[src/rtl/mc6502_pkg.sv]
// Shared definitions for the 6502 interrupt entry sequencer: state encoding,
// entry source kinds, status-flag bit positions and the pushed-P formatter.
package mc6502_pkg;

   typedef enum logic [2:0] {
      ST_IDLE   = 3'd0,
      ST_RST_S  = 3'd1,
      ST_PUSH_H = 3'd2,
      ST_PUSH_L = 3'd3,
      ST_PUSH_P = 3'd4,
      ST_VEC_L  = 3'd5,
      ST_VEC_H  = 3'd6
   } is_state_t;

   typedef enum logic [1:0] {
      SRC_RST = 2'd0,
      SRC_NMI = 2'd1,
      SRC_BRK = 2'd2,
      SRC_IRQ = 2'd3
   } is_src_t;

   localparam int P_I = 2;
   localparam int P_B = 4;
   localparam int P_U = 5;

   // The stacked status byte always has U set; B marks a software BRK entry.
   function automatic logic [7:0] push_p(input logic [7:0] p, input logic brk);
      logic [7:0] r;
      r      = p;
      r[P_U] = 1'b1;
      r[P_B] = brk;
      return r;
   endfunction

endpackage

[src/rtl/mc6502_nmi_edge.sv]
// NMI falling-edge detector with a pending latch; a fresh edge beats a
// simultaneous clear so no NMI is lost while one is being serviced.
module mc6502_nmi_edge (
   input  logic clk,
   input  logic rst_x,
   input  logic nmi_x,
   input  logic clr,
   output logic pend
);

   logic prev_r;
   logic pend_r;
   logic fall_s;

   assign fall_s = prev_r & ~nmi_x;
   assign pend   = pend_r;

   // line history and pending latch
   always_ff @(posedge clk or negedge rst_x) begin
      if (!rst_x) begin
         prev_r <= 1'b1;
         pend_r <= 1'b0;
      end else begin
         prev_r <= nmi_x;
         if (fall_s) begin
            pend_r <= 1'b1;
         end else if (clr) begin
            pend_r <= 1'b0;
         end else begin
            pend_r <= pend_r;
         end
      end
   end

endmodule

[src/rtl/mc6502_interrupt_sequencer.sv]
// 6502 reset/NMI/IRQ/BRK entry sequencer: stacks PC and P, sets I and loads
// the vector into PC while holding instruction decode.
module mc6502_interrupt_sequencer
   import mc6502_pkg::*;
#(
   parameter logic [15:0] VEC_NMI    = 16'hFFFA,
   parameter logic [15:0] VEC_RST    = 16'hFFFC,
   parameter logic [15:0] VEC_IRQ    = 16'hFFFE,
   parameter logic [7:0]  STACK_PAGE = 8'h01
) (
   input  logic        clk,
   input  logic        rst_x,
   input  logic        i_nmi_x,
   input  logic        i_irq_x,
   input  logic        id2is_brk,
   input  logic        id2is_boundary,
   output logic        is2id_hold,
   input  logic [7:0]  rf2is_pcl,
   input  logic [7:0]  rf2is_pch,
   input  logic [7:0]  rf2is_s,
   input  logic [7:0]  rf2is_p,
   output logic [7:0]  is2rf_data,
   output logic        is2rf_set_pcl,
   output logic        is2rf_set_pch,
   output logic        is2rf_set_s,
   output logic        is2rf_set_i,
   output logic        is2mc_req,
   output logic        is2mc_we,
   output logic [15:0] is2mc_addr,
   output logic [7:0]  is2mc_data,
   input  logic        mc2is_ack,
   input  logic [7:0]  mc2is_data
);

   is_state_t   state_r;
   is_src_t     kind_r;
   is_src_t     src_s;
   logic [15:0] vec_r;
   logic [7:0]  pcl_r;
   logic [7:0]  s_r;
   logic [7:0]  s_dec_s;
   logic        hold_r;
   logic        take_s;
   logic        hijack_s;
   logic        nmi_pend_s;
   logic        nmi_clr_s;
   logic        req_r;
   logic        we_r;
   logic [15:0] addr_r;
   logic [7:0]  mdata_r;
   logic [7:0]  rdata_r;
   logic        set_pcl_r;
   logic        set_pch_r;
   logic        set_s_r;
   logic        set_i_r;

   mc6502_nmi_edge u_nmi (
      .clk   (clk),
      .rst_x (rst_x),
      .nmi_x (i_nmi_x),
      .clr   (nmi_clr_s),
      .pend  (nmi_pend_s)
   );

   assign s_dec_s    = s_r - 8'd1;
   assign nmi_clr_s  = (take_s && (src_s == SRC_NMI)) || hijack_s;
   assign is2id_hold = hold_r | take_s;

   assign is2rf_data    = rdata_r;
   assign is2rf_set_pcl = set_pcl_r;
   assign is2rf_set_pch = set_pch_r;
   assign is2rf_set_s   = set_s_r;
   assign is2rf_set_i   = set_i_r;
   assign is2mc_req     = req_r;
   assign is2mc_we      = we_r;
   assign is2mc_addr    = addr_r;
   assign is2mc_data    = mdata_r;

   // source selection at a boundary and NMI hijack of an IRQ/BRK entry
   always_comb begin
      take_s   = 1'b0;
      src_s    = SRC_IRQ;
      hijack_s = 1'b0;
      if ((state_r == ST_IDLE) && id2is_boundary) begin
         if (nmi_pend_s) begin
            take_s = 1'b1;
            src_s  = SRC_NMI;
         end else if (id2is_brk) begin
            take_s = 1'b1;
            src_s  = SRC_BRK;
         end else if (!i_irq_x && !rf2is_p[P_I]) begin
            take_s = 1'b1;
            src_s  = SRC_IRQ;
         end else begin
            take_s = 1'b0;
         end
      end else if ((state_r == ST_PUSH_P) && mc2is_ack && (kind_r != SRC_NMI)) begin
         hijack_s = nmi_pend_s;
      end else begin
         hijack_s = 1'b0;
      end
   end

   // sequence state, captured context and registered outputs
   always_ff @(posedge clk or negedge rst_x) begin
      if (!rst_x) begin
         state_r   <= ST_RST_S;
         hold_r    <= 1'b1;
         kind_r    <= SRC_RST;
         vec_r     <= VEC_RST;
         pcl_r     <= 8'h00;
         s_r       <= 8'h00;
         req_r     <= 1'b0;
         we_r      <= 1'b0;
         addr_r    <= 16'h0000;
         mdata_r   <= 8'h00;
         rdata_r   <= 8'h00;
         set_pcl_r <= 1'b0;
         set_pch_r <= 1'b0;
         set_s_r   <= 1'b0;
         set_i_r   <= 1'b0;
      end else begin
         set_pcl_r <= 1'b0;
         set_pch_r <= 1'b0;
         set_s_r   <= 1'b0;
         set_i_r   <= 1'b0;
         case (state_r)
            ST_IDLE: begin
               if (take_s) begin
                  state_r <= ST_PUSH_H;
                  hold_r  <= 1'b1;
                  kind_r  <= src_s;
                  vec_r   <= (src_s == SRC_NMI) ? VEC_NMI : VEC_IRQ;
                  pcl_r   <= rf2is_pcl;
                  s_r     <= rf2is_s;
                  req_r   <= 1'b1;
                  we_r    <= 1'b1;
                  addr_r  <= {STACK_PAGE, rf2is_s};
                  mdata_r <= rf2is_pch;
               end else begin
                  hold_r <= 1'b0;
               end
            end
            ST_RST_S: begin
               // reset performs the three stack decrements without writing
               rdata_r <= rf2is_s - 8'd3;
               set_s_r <= 1'b1;
               set_i_r <= 1'b1;
               kind_r  <= SRC_RST;
               vec_r   <= VEC_RST;
               req_r   <= 1'b1;
               we_r    <= 1'b0;
               addr_r  <= VEC_RST;
               mdata_r <= 8'h00;
               state_r <= ST_VEC_L;
            end
            ST_PUSH_H: begin
               if (mc2is_ack) begin
                  s_r     <= s_dec_s;
                  addr_r  <= {STACK_PAGE, s_dec_s};
                  mdata_r <= pcl_r;
                  state_r <= ST_PUSH_L;
               end
            end
            ST_PUSH_L: begin
               if (mc2is_ack) begin
                  s_r     <= s_dec_s;
                  addr_r  <= {STACK_PAGE, s_dec_s};
                  mdata_r <= push_p(rf2is_p, kind_r == SRC_BRK);
                  state_r <= ST_PUSH_P;
               end
            end
            ST_PUSH_P: begin
               if (mc2is_ack) begin
                  s_r     <= s_dec_s;
                  rdata_r <= s_dec_s;
                  set_s_r <= 1'b1;
                  set_i_r <= 1'b1;
                  we_r    <= 1'b0;
                  mdata_r <= 8'h00;
                  if (hijack_s) begin
                     vec_r  <= VEC_NMI;
                     addr_r <= VEC_NMI;
                  end else begin
                     addr_r <= vec_r;
                  end
                  state_r <= ST_VEC_L;
               end
            end
            ST_VEC_L: begin
               if (mc2is_ack) begin
                  rdata_r   <= mc2is_data;
                  set_pcl_r <= 1'b1;
                  addr_r    <= vec_r + 16'd1;
                  state_r   <= ST_VEC_H;
               end
            end
            ST_VEC_H: begin
               if (mc2is_ack) begin
                  rdata_r   <= mc2is_data;
                  set_pch_r <= 1'b1;
                  req_r     <= 1'b0;
                  addr_r    <= 16'h0000;
                  hold_r    <= 1'b0;
                  state_r   <= ST_IDLE;
               end
            end
            default: begin
               state_r <= ST_RST_S;
               hold_r  <= 1'b1;
               req_r   <= 1'b0;
               we_r    <= 1'b0;
            end
         endcase
      end
   end

endmodule
[config.mk]
export PLATFORM = asap7
export DESIGN_NAME = mc6502_interrupt_sequencer
export DESIGN_NICKNAME = d
export VERILOG_FILES = /design/src/rtl/mc6502_pkg.sv /design/src/rtl/mc6502_nmi_edge.sv /design/src/rtl/mc6502_interrupt_sequencer.sv
export SDC_FILE = /design/constraint.sdc
export NUM_CORES = 1
export LEC_CHECK = 0
export BUFFER_PORTS_ARGS = -buffer_cell BUFx4_ASAP7_75t_R
export CORE_ASPECT_RATIO = 1.25
export CORE_MARGIN = 1
export CORE_UTILIZATION = 45
export CORNER = TC
export CTS_CLUSTER_SIZE = 28
export DETAILED_ROUTE_END_ITERATION = 10
export PLACE_DENSITY = 0.64
export SYNTH_ARGS = -nofsm -noshare
export SYNTH_HDL_FRONTEND = slang
export SYNTH_HIERARCHICAL = 1
export SYNTH_MINIMUM_KEEP_SIZE = 0
export SYNTH_SLANG_ARGS = --single-unit
[constraint.sdc]
# times in ps, capacitances in fF
create_clock -name clk -period 370 [get_ports clk]
set_input_delay 74 -clock clk [delete_from_list [all_inputs] [get_ports clk]]
set_output_delay 74 -clock clk [all_outputs]
set_load 1 [all_outputs]
Word level (Yosys, flattened, before mapping)
Cells that the tools add are included.
{"block": "word_totals", "register_bits": 77, "output_inout_bits": 39, "wordCells": 126}
{"block": "classes", "add_sub_neg": 3, "eq_ne": 18, "muxes": 50, "bitwise_logic": 6, "n_reduce_logical": 33}
{"op": "2-to-1 mux 16 bit", "n": 7}
{"op": "one-hot mux 16 bit (6 select lines)", "n": 1}
{"op": "2-to-1 mux 8 bit", "n": 7}
{"op": "one-hot mux 16 bit (3 select lines)", "n": 1}
{"op": "one-hot mux 8 bit (5 select lines)", "n": 1}
{"op": "one-hot mux 8 bit (3 select lines)", "n": 1}
{"op": "2-to-1 mux 3 bit", "n": 7}
{"op": "one-hot mux 3 bit (7 select lines)", "n": 1}
{"op": "adder 16 x 1 -> 16 bit, second input constant", "n": 1}
{"op": "one-hot mux 8 bit (2 select lines)", "n": 1}
{"op": "2-to-1 mux 1 bit", "n": 15}
{"op": "AND reduction 3 bit", "n": 5}
{"op": "inequality test 2 bit, second input constant", "n": 6}
{"op": "AND reduction 6 bit", "n": 2}
{"op": "== test 3 bit, second input constant", "n": 3}
{"op": "inequality test 2 x 1 -> 1 bit, second input constant", "n": 4}
{"op": "OR reduction 4 bit", "n": 2}
{"op": "subtractor 8 x 1 -> 8 bit, second input constant", "n": 1}
{"op": "subtractor 8 x 2 -> 8 bit, second input constant", "n": 1}
{"op": "== test 3 x 2 -> 1 bit, second input constant", "n": 2}
{"op": "2-to-1 mux 2 bit", "n": 3}
{"op": "one-hot mux 1 bit (3 select lines)", "n": 2}
{"op": "AND reduction 2 bit", "n": 3}
{"op": "nonzero test 2 bit", "n": 3}
{"op": "other kinds (20)", "n": 30}

Logic depth before layout (Yosys ltp)
Gate-level depths: netlist (run 1).
{"block": "logic_depth", "depth_word": 10, "mapped_depth": 8}

Modules after synthesis
The synthesis (run 1) kept the hierarchy.
{"mod": "mc6502_interrupt_sequencer", "n_inst": 1, "cells_per_inst": 500, "area_per_inst_um2": 69.897}
{"mod": "mc6502_nmi_edge", "n_inst": 1, "cells_per_inst": 5, "area_per_inst_um2": 0.991}

Worst setup path before layout (run 1)
No wires, ideal clock.
{"block": "synth_path", "kind": "register to register", "from": "register vec_r[7]", "to": "register addr_r[14] (netlist: is2mc_addr[14])", "setup_time_ps": 18.9, "t_arrival_ps": 281.9, "slack_ps": 69.3, "stages_incl_launch_ff": 6, "n_path_buf": 0, "path_cell_list": "DFFASRHQNx1 -> OR5x1 -> OR4x1 -> XOR2x2 -> AO221x1 -> OA21x2"}
{"block": "synth_between", "elab_chain_len": 3}
{"element": "from (decl)", "line_no": "mc6502_interrupt_sequencer.sv:38", "rtl": "logic [15:0] vec_r;"}
{"element": "from (signal assigned)", "line_no": "mc6502_interrupt_sequencer.sv:133", "rtl": "vec_r <= (src_s == SRC_NMI) ? VEC_NMI : VEC_IRQ;"}
{"element": "adder 16 x 1 -> 16 bit", "line_no": "mc6502_interrupt_sequencer.sv:194", "rtl": "addr_r <= vec_r + 16'd1;"}
{"element": "2-to-1 mux 16 bit", "line_no": "mc6502_interrupt_sequencer.sv:191", "rtl": "if (mc2is_ack) begin"}
{"element": "one-hot mux 16 bit (6 select lines)", "line_no": "mc6502_interrupt_sequencer.sv:127", "rtl": "case (state_r)"}
{"element": "to (signal assigned)", "line_no": "mc6502_interrupt_sequencer.sv:138", "rtl": "addr_r <= {STACK_PAGE, rf2is_s};"}
{"element": "to (signal assigned)", "line_no": "mc6502_interrupt_sequencer.sv:185", "rtl": "addr_r <= vec_r;"}
{"element": "to (signal assigned)", "line_no": "mc6502_interrupt_sequencer.sv:194"}
{"element": "to (decl)", "line_no": "mc6502_interrupt_sequencer.sv:49", "rtl": "logic [15:0] addr_r;"}
Every way passes these cells. The select of a mux whose other input is x is not followed.
A chain may end at the register's enable or synchronous reset.

Worst setup path after layout (run 1)
{"block": "layout_path", "from": "register state_r[1]", "to": "register vec_r[0]"}
{"block": "layout_between", "elab_chain_len": 8}
{"element": "from (decl)", "line_no": "mc6502_interrupt_sequencer.sv:35", "rtl": "is_state_t state_r;"}
{"element": "from (signal assigned)", "line_no": "mc6502_interrupt_sequencer.sv:107", "rtl": "state_r <= ST_RST_S;"}
{"element": "from (signal assigned)", "line_no": "mc6502_interrupt_sequencer.sv:130", "rtl": "state_r <= ST_PUSH_H;"}
{"element": "from (signal assigned)", "line_no": "mc6502_interrupt_sequencer.sv:155", "rtl": "state_r <= ST_VEC_L;"}
{"element": "== test 3 bit", "line_no": "mc6502_interrupt_sequencer.sv:97, mc6502_interrupt_sequencer.sv:127"}
{"element": "logical AND 1 bit (2 in a row)", "line_no": "mc6502_interrupt_sequencer.sv:97", "rtl": "end else if ((state_r == ST_PUSH_P) && mc2is_ack && (kind_r != SRC_NMI)) begin"}
{"element": "2-to-1 mux 1 bit", "line_no": "mc6502_interrupt_sequencer.sv:97"}
{"element": "2-to-1 mux 1 bit", "line_no": "mc6502_interrupt_sequencer.sv:84", "rtl": "if ((state_r == ST_IDLE) && id2is_boundary) begin"}
{"element": "2-to-1 mux 16 bit (2 in a row)"}
{"element": "one-hot mux 16 bit (3 select lines)", "line_no": "mc6502_interrupt_sequencer.sv:127"}
Parallel ways exist; a longest one is shown, timed or not. The select of a mux whose other input is x is not followed.

==> results.sh, run 1 <==
export IMPL_status="complete, no violations"
export IMPL_cts_tree="built"
export IMPL_drt_iter0_drc=211
export IMPL_die_x_um=13.23
export IMPL_clkPwrFrac_pct=11.6
export IMPL_grt_remaining_overflow=0
export IMPL_yosysMostFrequentCell="DFFASRHQNx1"
export IMPL_antenna_cells=0
export IMPL_grt_first_pass_wirelength_mm=2.574
export IMPL_slew_headroom_pct=49.29
export IMPL_ys_ff_latch=77
export IMPL_drv_cap=0
export IMPL_drive_gt1_share_pct=34.52
export IMPL_ctsResizeCount=0
export IMPL_die_area_um2=212.0
export IMPL_synth_top_area_share_pct=41.18
export IMPL_path_max_fanout=15
export IMPL_synthArstFlopShare_pct=100.0
export IMPL_synthAdderAreaFrac_pct=0
export IMPL_synthFlopType="DFFASRHQNx1"
export IMPL_whs_path_depth=1
export IMPL_powerDensity_mw_per_mm2=18260
export IMPL_instances_no_fill=777
export IMPL_worst_slack_ps=20.64
export IMPL_rows=51
export IMPL_start_util_pct=46.05
export IMPL_synthCells=505
export IMPL_start_kind="flop"
export IMPL_cts_buffer_depth=2
export IMPL_synth_cell_type_count=35
export IMPL_worst_r2r_cell_count=7
export IMPL_worst_slew_pin_slew_ps=162.3
export IMPL_crit_start="state_r[1]"
export IMPL_synth_compound_area_share_pct=27.07
export IMPL_drc=0
export IMPL_arrival_ps=399
export IMPL_syn_area_um2=70.89
export IMPL_dr_pass1_iters=4
export IMPL_grt_max_degree=62
export IMPL_seqPwrFrac_pct=28.3
export IMPL_n_fill_cell=874
export IMPL_cp_endpoint="vec_r[0]"
export IMPL_vias=5317
export IMPL_synthXorXnorAreaFrac_pct=4.813
export IMPL_power_switching_mw=0.6166
export IMPL_max_freq_mhz=2862
export IMPL_syn_avg_cell_area_um2=0.1404
export IMPL_dp_cells=758
export IMPL_dpl_hpwl_mm=1.207
export IMPL_routedWlPerCell_um=2.055
export IMPL_reg2reg_slack_ps=21
export IMPL_r2r_end="vec_r[0]"
export IMPL_cp_required_ps=420
export IMPL_swShare_pct=38.63
export IMPL_synthToLayoutAreaGrowth_pct=23.32
export IMPL_yosys_top_cells_count="77 x DFFASRHQNx1, 55 x INVx1, 47 x AO21x1"
export IMPL_synth_comb_area_leader="compound AO/OA/AOI/OAI gates"
export IMPL_portBuffers=83
export IMPL_finalPower_mw=1.596
export IMPL_p_leak_nw=64.81
export IMPL_synth_top_cell_by_area="DFFASRHQNx1"
export IMPL_r2r_start="state_r[1]"
export IMPL_die_h_um=16.03
export IMPL_finalClockSkew_ps=4.078
export IMPL_ys_seq_area_share_pct=41.18
export IMPL_p_int_mw=0.9795
export IMPL_viasPerCell=6.843
export IMPL_fin_nets=717
export IMPL_rsz0062_at_grt="false"
export IMPL_tns_ps=0
export IMPL_clock_latency_ps=65
export IMPL_grt_pass1_vias=5047
export IMPL_grt_usage_pct=9.415
export IMPL_endpoint_kind="flop"
export IMPL_path_clk_slew_ps=24
export IMPL_ctsHoldBuffers=0
export IMPL_htreeDepth=3
export IMPL_period_minus_slack_ps=349.4
export IMPL_io_pins=86
export IMPL_hp_class="in -> reg"
export IMPL_cts_sink_count=77
export IMPL_cts_buffers=9
export IMPL_combPwrFrac_pct=60.2
export IMPL_post_place_ws_ps=22.34
export IMPL_coreArea_um2=153.9
export IMPL_setup_viol_count_final=0
export IMPL_slew_violations=0
export IMPL_gp_congestion=0.5618
export IMPL_wl_mm=1.597
export IMPL_final_hold_viol_count=0
export IMPL_clockRootBuffer="BUFx4"
export IMPL_synth_warnings=33
export IMPL_ir_drop_mv=7.501
export IMPL_crit_type="reg -> reg"
export IMPL_synth_simple_area_share_pct=19.07
export IMPL_ant_nets=0
export IMPL_synth_top_cells_by_area="DFFASRHQNx1 41%, AO21x1 5.8%, OA21x2 5.5%"
export IMPL_final_min_period_over_clock_period_pct=94.42
[layer usage]
metal,global-route usage (%),wire length [um],vias to the layer above
M1,-,-,2009
M2,20.31,588,2945
M3,19.63,821,318
M4,2.736,130,45
M5,3.327,56,0
M6,0,0,0
M7,0,0,-
[cell families after synthesis]
group,after synthesis
compound gates,170
buf+inv,91
other cells,2
simple gates,144
flops,77
xor+xnor,21
[power by group through the flow]
stage	clock [mW]	combinational (mW)	sequential, mW
after detailed placement	0	0.952	0.464
after floorplan	0	0.758	0.451
after CTS	0.187	0.962	0.452
after global routing	0.195	1.01	0.458
after global placement	0	0.944	0.462
final	0.184	0.960	0.451
[registers in the layout, indices dropped and copies added, names as in the netlist, 2 cells and up]
name / cells
is2mc_addr: 16
is2mc_data: 8
is2rf_data: 8
kind_r: 2
pcl_r: 8
s_r: 8
state_r: 3
vec_r: 16
[cells in the final DEF, fill, tap and decap left out]
cell type | synthesis | routed
BUFx3 | 6 | 31
NAND2x2 | 10 | 10
AO21x1 | 47 | 47
BUFx6f | 2 | 1
AO22x1 | 10 | 10
AO211x2 | 1 | 1
NAND2x1 | 28 | 28
DFFASRHQNx1 | 77 | 77
OR4x1 | 9 | 9
AND2x2 | 18 | 18
OR3x1 | 19 | 19
TIEHIx1 | 2 | 77
OR2x2 | 2 | 2
INVx1 | 55 | 55
OA211x2 | 10 | 10
BUFx2 | 26 | 1
OA21x2 | 38 | 38
OAI22x1 | 2 | 2
BUFx4 | 0 | 92
AO221x1 | 18 | 18
OA22x2 | 4 | 4
AOI22x1 | 10 | 10
XOR2x2 | 6 | 6
OAI21x1 | 13 | 13
AO32x1 | 4 | 4
BUFx10 | 0 | 3
OR5x1 | 4 | 4
AND3x1 | 21 | 21
INVx4 | 0 | 1
OA33x2 | 1 | 1
AND4x1 | 4 | 4
AOI21x1 | 12 | 12
AND5x1 | 1 | 1
XNOR2x2 | 12 | 12
BUFx8 | 0 | 2
NOR2x1 | 28 | 28
XNOR2x1 | 3 | 3
[timing repair]
action                                  4_1_cts  5_1_grt
pin swaps                                     0        1
hold endpoints to repair                      0        0
endpoints found under the setup margin        1        1
setup buffers                                 1        2
[critical path, cell delays in order (launching register included)]
cell and delay (ps):
DFFASRHQNx1 77, BUFx3 37, AND2x2 32, AND2x2 38, NAND2x1 35, AO21x1 26, BUFx3 50, AND2x2 35
[through the flow]
step / hold slack [ps] / util, % / area, um2
global placement: 50.62 / 55.30 / 85.12
detailed placement: 51.76 / 55.30 / 85.12
CTS: 14.30 / 56.68 / 87.25
global route: 9.900 / 56.80 / 87.42
finish: 15.79 / 56.80 / 87.42
floorplan: 47.33 / - / 74.17
[area by class of cell]
cell class / instances / area [um2] / share of cell area [%]
tie cells: 77 / 3.368 / 3.853
well taps: 102 / 2.974 / 3.402
inverters: 55 / 2.406 / 2.752
clock inverters: 1 / 0.08748 / 0.1001
repair buffers: 115 / 11.33 / 12.96
clock buffers: 15 / 1.954 / 2.235
multi-input cells: 335 / 36.11 / 41.31
flip-flops and latches: 77 / 29.19 / 33.39
[how the worst min path moves through the flow]
stage / start / to
2_1_floorplan: rst_x / hold_r
3_3_place_gp: u_nmi/prev_r / u_nmi/pend
3_5_place_dp: u_nmi/prev_r / u_nmi/pend
4_1_cts: i_nmi_x / u_nmi/prev_r
5_1_grt: i_nmi_x / u_nmi/prev_r
6_report: i_nmi_x / u_nmi/prev_r
Power figures use the tool's default switching activity.
==> run 2, diff against run 1 <==
- SYNTH_HIERARCHICAL: 1 -> unset
- SYNTH_MINIMUM_KEEP_SIZE: 0 -> unset
==> run 2 against run 1 <==
  * Die area up 0.99%
  * Critical path depth decreased by 3
  * Synthesized cell count up 2.0%
  * Largest cell class unchanged
  * Critical endpoint is now is2id_hold
==> results.sh, run 2 <==
export IMPL_synthArstFlopShare_pct=100.0
export IMPL_antenna_cells=0
export IMPL_ys_ff_latch=77
export IMPL_status="complete, no violations"
export IMPL_viasPerCell=6.934
export IMPL_final_core_util_pct=55.99
export IMPL_grt_remaining_overflow=0
export IMPL_die_x_um=13.29
export IMPL_setup_viol_count_final=0
export IMPL_slew_headroom_pct=48.75
export IMPL_synth_warnings=1
export IMPL_syn_area_um2=71.69
export IMPL_synth_compound_area_share_pct=27.35
export IMPL_slew_violations=0
export IMPL_synth_top_cell_by_area="DFFASRHQNx1"
export IMPL_worstHoldStart="i_nmi_x"
export IMPL_cts_sink_count=77
export IMPL_hold_slack_ps=15.27
export IMPL_slowest_delay_ps=77
export IMPL_grt_first_pass_wirelength_mm=2.565
export IMPL_ctsHoldBuffers=0
export IMPL_synth_top_area_share_pct=40.72
export IMPL_worst_r2r_cell_count=6
export IMPL_finalPower_mw=1.549
export IMPL_start_kind="flop"
export IMPL_final_hold_viol_count=0
export IMPL_dr_pass1_iters=4
export IMPL_r2r_start="state_r[1]"
export IMPL_period_minus_slack_ps=340.3
export IMPL_synthAdderAreaFrac_pct=0.1830
export IMPL_layout_common_cells="92 x BUFx4, 77 x DFFASRHQNx1, 77 x TIEHIx1"
export IMPL_synth_top_cells_by_area="DFFASRHQNx1 41%, AO21x1 5.9%, OA21x2 4.7%"
export IMPL_worst_slew_pin_slew_ps=164.0
export IMPL_coreArea_um2=154.7
export IMPL_die_area_um2=214.1
export IMPL_whs_path_depth=1
export IMPL_htreeDepth=3
export IMPL_synthToLayoutAreaGrowth_pct=20.78
export IMPL_crit_type="reg -> out"
export IMPL_p_leak_nw=62.69
export IMPL_synth_cell_type_count=40
export IMPL_drt_iter0_drc=154
export IMPL_cts_buffer_depth=2
export IMPL_tns_ps=0
export IMPL_gp_congestion=0.5803
export IMPL_drive_gt1_share_pct=34.73
export IMPL_powerDensity_mw_per_mm2=17890
export IMPL_ys_seq_area_share_pct=40.72
export IMPL_synthXorXnorAreaFrac_pct=3.803
export IMPL_clockRootBuffer="BUFx4"
export IMPL_yosysMostFrequentCell="DFFASRHQNx1"
export IMPL_hp_class="in -> reg"
export IMPL_cts_tree="built"
export IMPL_finalClockSkew_ps=4.865
export IMPL_vias=5339
export IMPL_routedWlPerCell_um=2.103
export IMPL_path_clk_slew_ps=27
export IMPL_synthCells=515
export IMPL_path_cells="AND4x2 > OA31x2 > OR2x2 > BUFx4"
export IMPL_ir_drop_mv=7.213
export IMPL_wl_mm=1.619
export IMPL_synth_comb_area_leader="compound AO/OA/AOI/OAI gates"
export IMPL_fin_nets=711
export IMPL_die_h_um=16.11
export IMPL_yosys_top_cells_count="77 x DFFASRHQNx1, 59 x INVx1, 48 x AO21x1"
export IMPL_endpoint_kind="primary output"
export IMPL_hold_end="u_nmi.prev_r"
export IMPL_clock_latency_ps=65
export IMPL_reg2reg_slack_ps=30
export IMPL_post_place_ws_ps=16.22
export IMPL_grt_max_degree=60
export IMPL_syn_avg_cell_area_um2=0.1392
export IMPL_rsz0062_at_grt="false"
export IMPL_worst_slack_ps=29.74
export IMPL_grt_usage_pct=9.252
export IMPL_portBuffers=83
export IMPL_grt_pass1_vias=5014
export IMPL_max_freq_mhz=2939
export IMPL_final_min_period_over_clock_period_pct=91.96
export IMPL_path_max_fanout=5
export IMPL_drc=0
export IMPL_arrival_ps=266
export IMPL_rows=51
export IMPL_dpl_hpwl_mm=1.212
export IMPL_synth_simple_area_share_pct=19.99
export IMPL_drv_cap=0
export IMPL_synthFlopType="DFFASRHQNx1"
export IMPL_cp_required_ps=296
export IMPL_io_pins=86
export IMPL_layout_commonest_cell="BUFx4"
export IMPL_ant_nets=0
export IMPL_r2r_end="is2mc_data[5]"
export IMPL_cts_buffers=9
export IMPL_start_util_pct=46.35
export IMPL_cpMaxStageDelayCell="DFFASRHQNx1"
run 2: changes by cell type in the layout (fill, tap and decap cells not counted), sizes merged, moves of 4 or more:
| cell | before | now |
|---|---|---|
| BUF | 130 | 110 |
| AO221 | 18 | 6 |
| OA211 | 10 | 20 |
| OR2 | 2 | 10 |
| INV | 56 | 63 |
| OA21 | 38 | 33 |
| AND2 | 18 | 14 |
| AND3 | 21 | 17 |
| AND4 | 4 | 8 |
| AOI21 | 12 | 8 |
| XOR2 | 6 | 2 |
run 2: report_power, final:
group	internal, mW	switching, mW
Clock	0.0720	0.0914
Sequential	0.383	0.0690
Combinational	0.476	0.457
Total	0.931	0.618
run 2: cells by family (layout without fill, tap and decap cells):
group	count (synthesis)	after routing
XOR/XNOR	17	17
other	1	77
adder cells (fa/ha/maj)	1	1
flip-flops	77	77
AND/OR/NAND/NOR	151	151
buffers and inverters	96	173
AO/OA/AOI/OAI	172	172
run 2: per-layer routing:
layer,GRT usage (%),vias to the layer above,routed length [um]
M1,-,2012,-
M2,19.67,2989,575
M3,19.97,293,858
M4,2.917,45,137
M5,2.478,0,49
M6,0,0,0
M7,0,-,0
run 2: timing repair:
item / 4_1_cts / 5_1_grt
hold endpoints to repair: 0 / 0
setup buffers: 1 / 0
setup endpoints to repair: 1 / 0
resized for setup: 0 / 0
run 2: through the flow:
step	cells	instance area (um2)
finish	770	86.59
global route	770	86.59
CTS	770	86.59
detailed placement	754	84.81
global placement	754	84.81
floorplan	591	75.01
run 2: cell type report:
type	count	area, um2
Clock buffer	11	1.327
Clock inverter	4	0.3645
Fill cell	869	68.07
Inverter	59	2.581
Multi-Input combinational cell	341	36.80
Sequential cell	77	29.19
Tap cell	102	2.974
Tie cell	77	3.368
Timing Repair Buffer	99	9.987
run 2: worst max path at each step:
stage	start	end	slack [ps]	cells past startpoint
5_1_grt	state_r[1]	vec_r[2]	14	6
2_1_floorplan	state_r[1]	vec_r[13]	68	7
6_report	state_r[1]	is2id_hold	30	4
4_1_cts	state_r[1]	vec_r[2]	26	6
3_5_place_dp	mc2is_ack	vec_r[2]	16	7
3_3_place_gp	mc2is_ack	vec_r[2]	19	7
run 2: critical path, delay by kind of cell, from the launching register on:
kind | cells | cell delay (ps)
flip-flops | 1 | 77
AO/OA/AOI/OAI | 1 | 34
AND/OR/NAND/NOR | 2 | 69
buffers and inverters | 1 | 22
==> run 3, diff against run 2 <==
- PLACE_DENSITY: 0.64 -> 0.67
- clock period: 370 -> 300 ps (I/O delays scaled with it)
==> run 3 against run 2 <==
  * The flow now finishes with violations (setup timing)
  * Non-clock buffer count grew 52
  * Hold slack worse by 1.3 ps
  * Core utilization is 3.5 points higher
  * Global-route usage rose by 0.23 points
  * Sequential share of layout area is 2.0 points lower
  * Clock power increased by 20%
  * Clock skew barely moved
  * Wire length is 1.4% higher
  * Sequential power up 20%
  * Final cell count is 6.9% higher
  * Count of clock-buffer cells in the layout down 2
==> results.sh, run 3 (synthesis gave the netlist of run 2 again) <==
export IMPL_status="complete, but fails checks"
export IMPL_violations="setup timing"
export IMPL_grt_max_degree=52
export IMPL_period_minus_slack_ps=301.5
export IMPL_arrival_ps=241
export IMPL_endpoint_kind="primary output"
export IMPL_start_util_pct=46.35
export IMPL_powerDensity_mw_per_mm2=21810
export IMPL_vias=5505
export IMPL_dr_pass1_iters=4
export IMPL_viasPerCell=6.689
export IMPL_post_place_ws_ps=0.4945
export IMPL_grt_use_m4_pct=2.566
export IMPL_wl_mm=1.642
export IMPL_portBuffers=83
export IMPL_clockRootBuffer="BUFx4"
export IMPL_critical_path_buf_inv_count=1
export IMPL_fin_nets=763
export IMPL_power_switching_mw=0.7956
export IMPL_clkPwrFrac_pct=9.7
export IMPL_drt_iter0_drc=134
export IMPL_ir_drop_mv=8.819
export IMPL_m3_usage_pct=21.07
export IMPL_max_freq_mhz=3317
export IMPL_p_leak_nw=71.57
export IMPL_cpMaxStageDelayCell="DFFASRHQNx1"
export IMPL_grt_busiest_layer="M3"
export IMPL_path_max_fanout=3
export IMPL_hp_class="in -> async"
export IMPL_cp_required_ps=240
export IMPL_cts_buffers=9
export IMPL_slew_headroom_pct=56.23
export IMPL_drive_gt1_share_pct=40.08
export IMPL_start_kind="flop"
export IMPL_worst_slew_pin_slew_ps=140.1
export IMPL_tns_ps=-1.465
export IMPL_rsz0062_at_grt="true"
export IMPL_cts_tree="built"
export IMPL_path_clk_slew_ps=30
export IMPL_layout_common_cells="91 x BUFx4, 77 x DFFASRHQNx1, 77 x TIEHIx1"
export IMPL_grt_remaining_overflow=0
export IMPL_gp_congestion=0.6058
export IMPL_clock_latency_ps=66
export IMPL_drc=0
export IMPL_drv_cap=0
export IMPL_worst_slack_ps=-1.465
export IMPL_ant_nets=0
export IMPL_htreeDepth=3
export IMPL_finalClockSkew_ps=4.893
export IMPL_grtUsagem2_pct=20.11
export IMPL_final_min_period_over_clock_period_pct=100.5
export IMPL_combPwrFrac_pct=63.2
export IMPL_antenna_cells=0
export IMPL_die_area_um2=214.1
export IMPL_seqPwrFrac_pct=27.1
export IMPL_crit_type="reg -> out"
export IMPL_rows=51
export IMPL_die_h_um=16.11
export IMPL_grt_first_pass_wirelength_mm=2.635
export IMPL_routedWlPerCell_um=1.995
export IMPL_synthToLayoutAreaGrowth_pct=28.35
export IMPL_final_core_util_pct=59.49
export IMPL_final_hold_viol_count=0
export IMPL_dpl_hpwl_mm=1.284
export IMPL_setup_viol_count_final=1
export IMPL_cts_sink_count=77
export IMPL_slew_violations=0
export IMPL_p_int_mw=1.211
export IMPL_swShare_pct=39.64
export IMPL_coreArea_um2=154.7
export IMPL_cts_buffer_depth=2
export IMPL_grt_usage_pct=9.479
export IMPL_slowest_delay_ps=65
export IMPL_grt_pass1_vias=5212
export IMPL_hold_slack_ps=13.96
export IMPL_cp_depth=4
export IMPL_cp_top_family="flip-flops"
export IMPL_path_cells="AND4x2 > OA31x2 > OR2x2 > BUFx6f"
export IMPL_layout_commonest_cell="BUFx4"
export IMPL_die_x_um=13.29
export IMPL_worst_r2r_cell_count=8
export IMPL_io_pins=86
## run 3: path summary, 6_finish.rpt
path / slack [ps] / startpoint / to
max in group asynchronous: 189 / rst_x / is2mc_data[5]
max: -1 / state_r[1] / is2id_hold
min: 14 / rst_x / is2mc_addr[13]
min in group clk: 16 / i_nmi_x / u_nmi.prev_r
max reg2reg: 7 / state_r[1] / is2rf_data[7]
min reg2reg: 51 / u_nmi.prev_r / u_nmi.pend
## run 3: timing repair
action | 4_1_cts | 5_1_grt
setup buffers | 5 | 1
pin swaps | 2 | 2
hold endpoints to repair | 1 | 0
gates resized for setup | 5 | 3
hold buffers | 1 | 0
setup endpoints to repair | 2 | 28
## run 3: per-stage QoR
stage                     area (um2)  cells  power, mW
after floorplan                75.01    591      1.487
after global placement         89.27    801      1.791
after detailed placement       89.27    801      1.804
after CTS                      91.91    823      2.009
after global routing           92.01    823      2.085
final                          92.01    823      2.007
## run 3: power groups by stage
stage               registers, mW  logic, mW  clock network (mW)
floorplan                   0.549      0.938                   0
global placement            0.556       1.24                   0
detailed placement          0.558       1.25                   0
CTS                         0.544       1.27               0.197
global route                0.550       1.33               0.207
finish                      0.543       1.27               0.195
## run 3: final cells by class
| class | instances | area, um2 |
|---|---|---|
| fillers | 855 | 62.65 |
| flip-flops and latches | 77 | 29.19 |
| tie cells | 77 | 3.368 |
| repair buffers | 151 | 14.86 |
| clock inverters | 7 | 1.123 |
| clock buffers | 9 | 0.9185 |
| inverters | 59 | 2.595 |
| well taps | 102 | 2.974 |
| multi-input cells | 341 | 36.99 |
## run 3: routing by layer
metal,vias up,wire length [um],share of wire [%]
M3,282,881,54
M4,41,129,7.9
M2,3065,592,36
M6,0,0,0
M5,0,38,2.3
M1,2117,-,-
M7,-,0,0
## run 3: worst reg2reg max path, stage by stage (launching register included)
cell and delay (ps):
DFFASRHQNx1 67, BUFx3 28, BUFx3 27, NAND2x1 22
BUFx3 21, NOR2x1 31, AND3x1 29, OR4x1 37
OA22x2 28
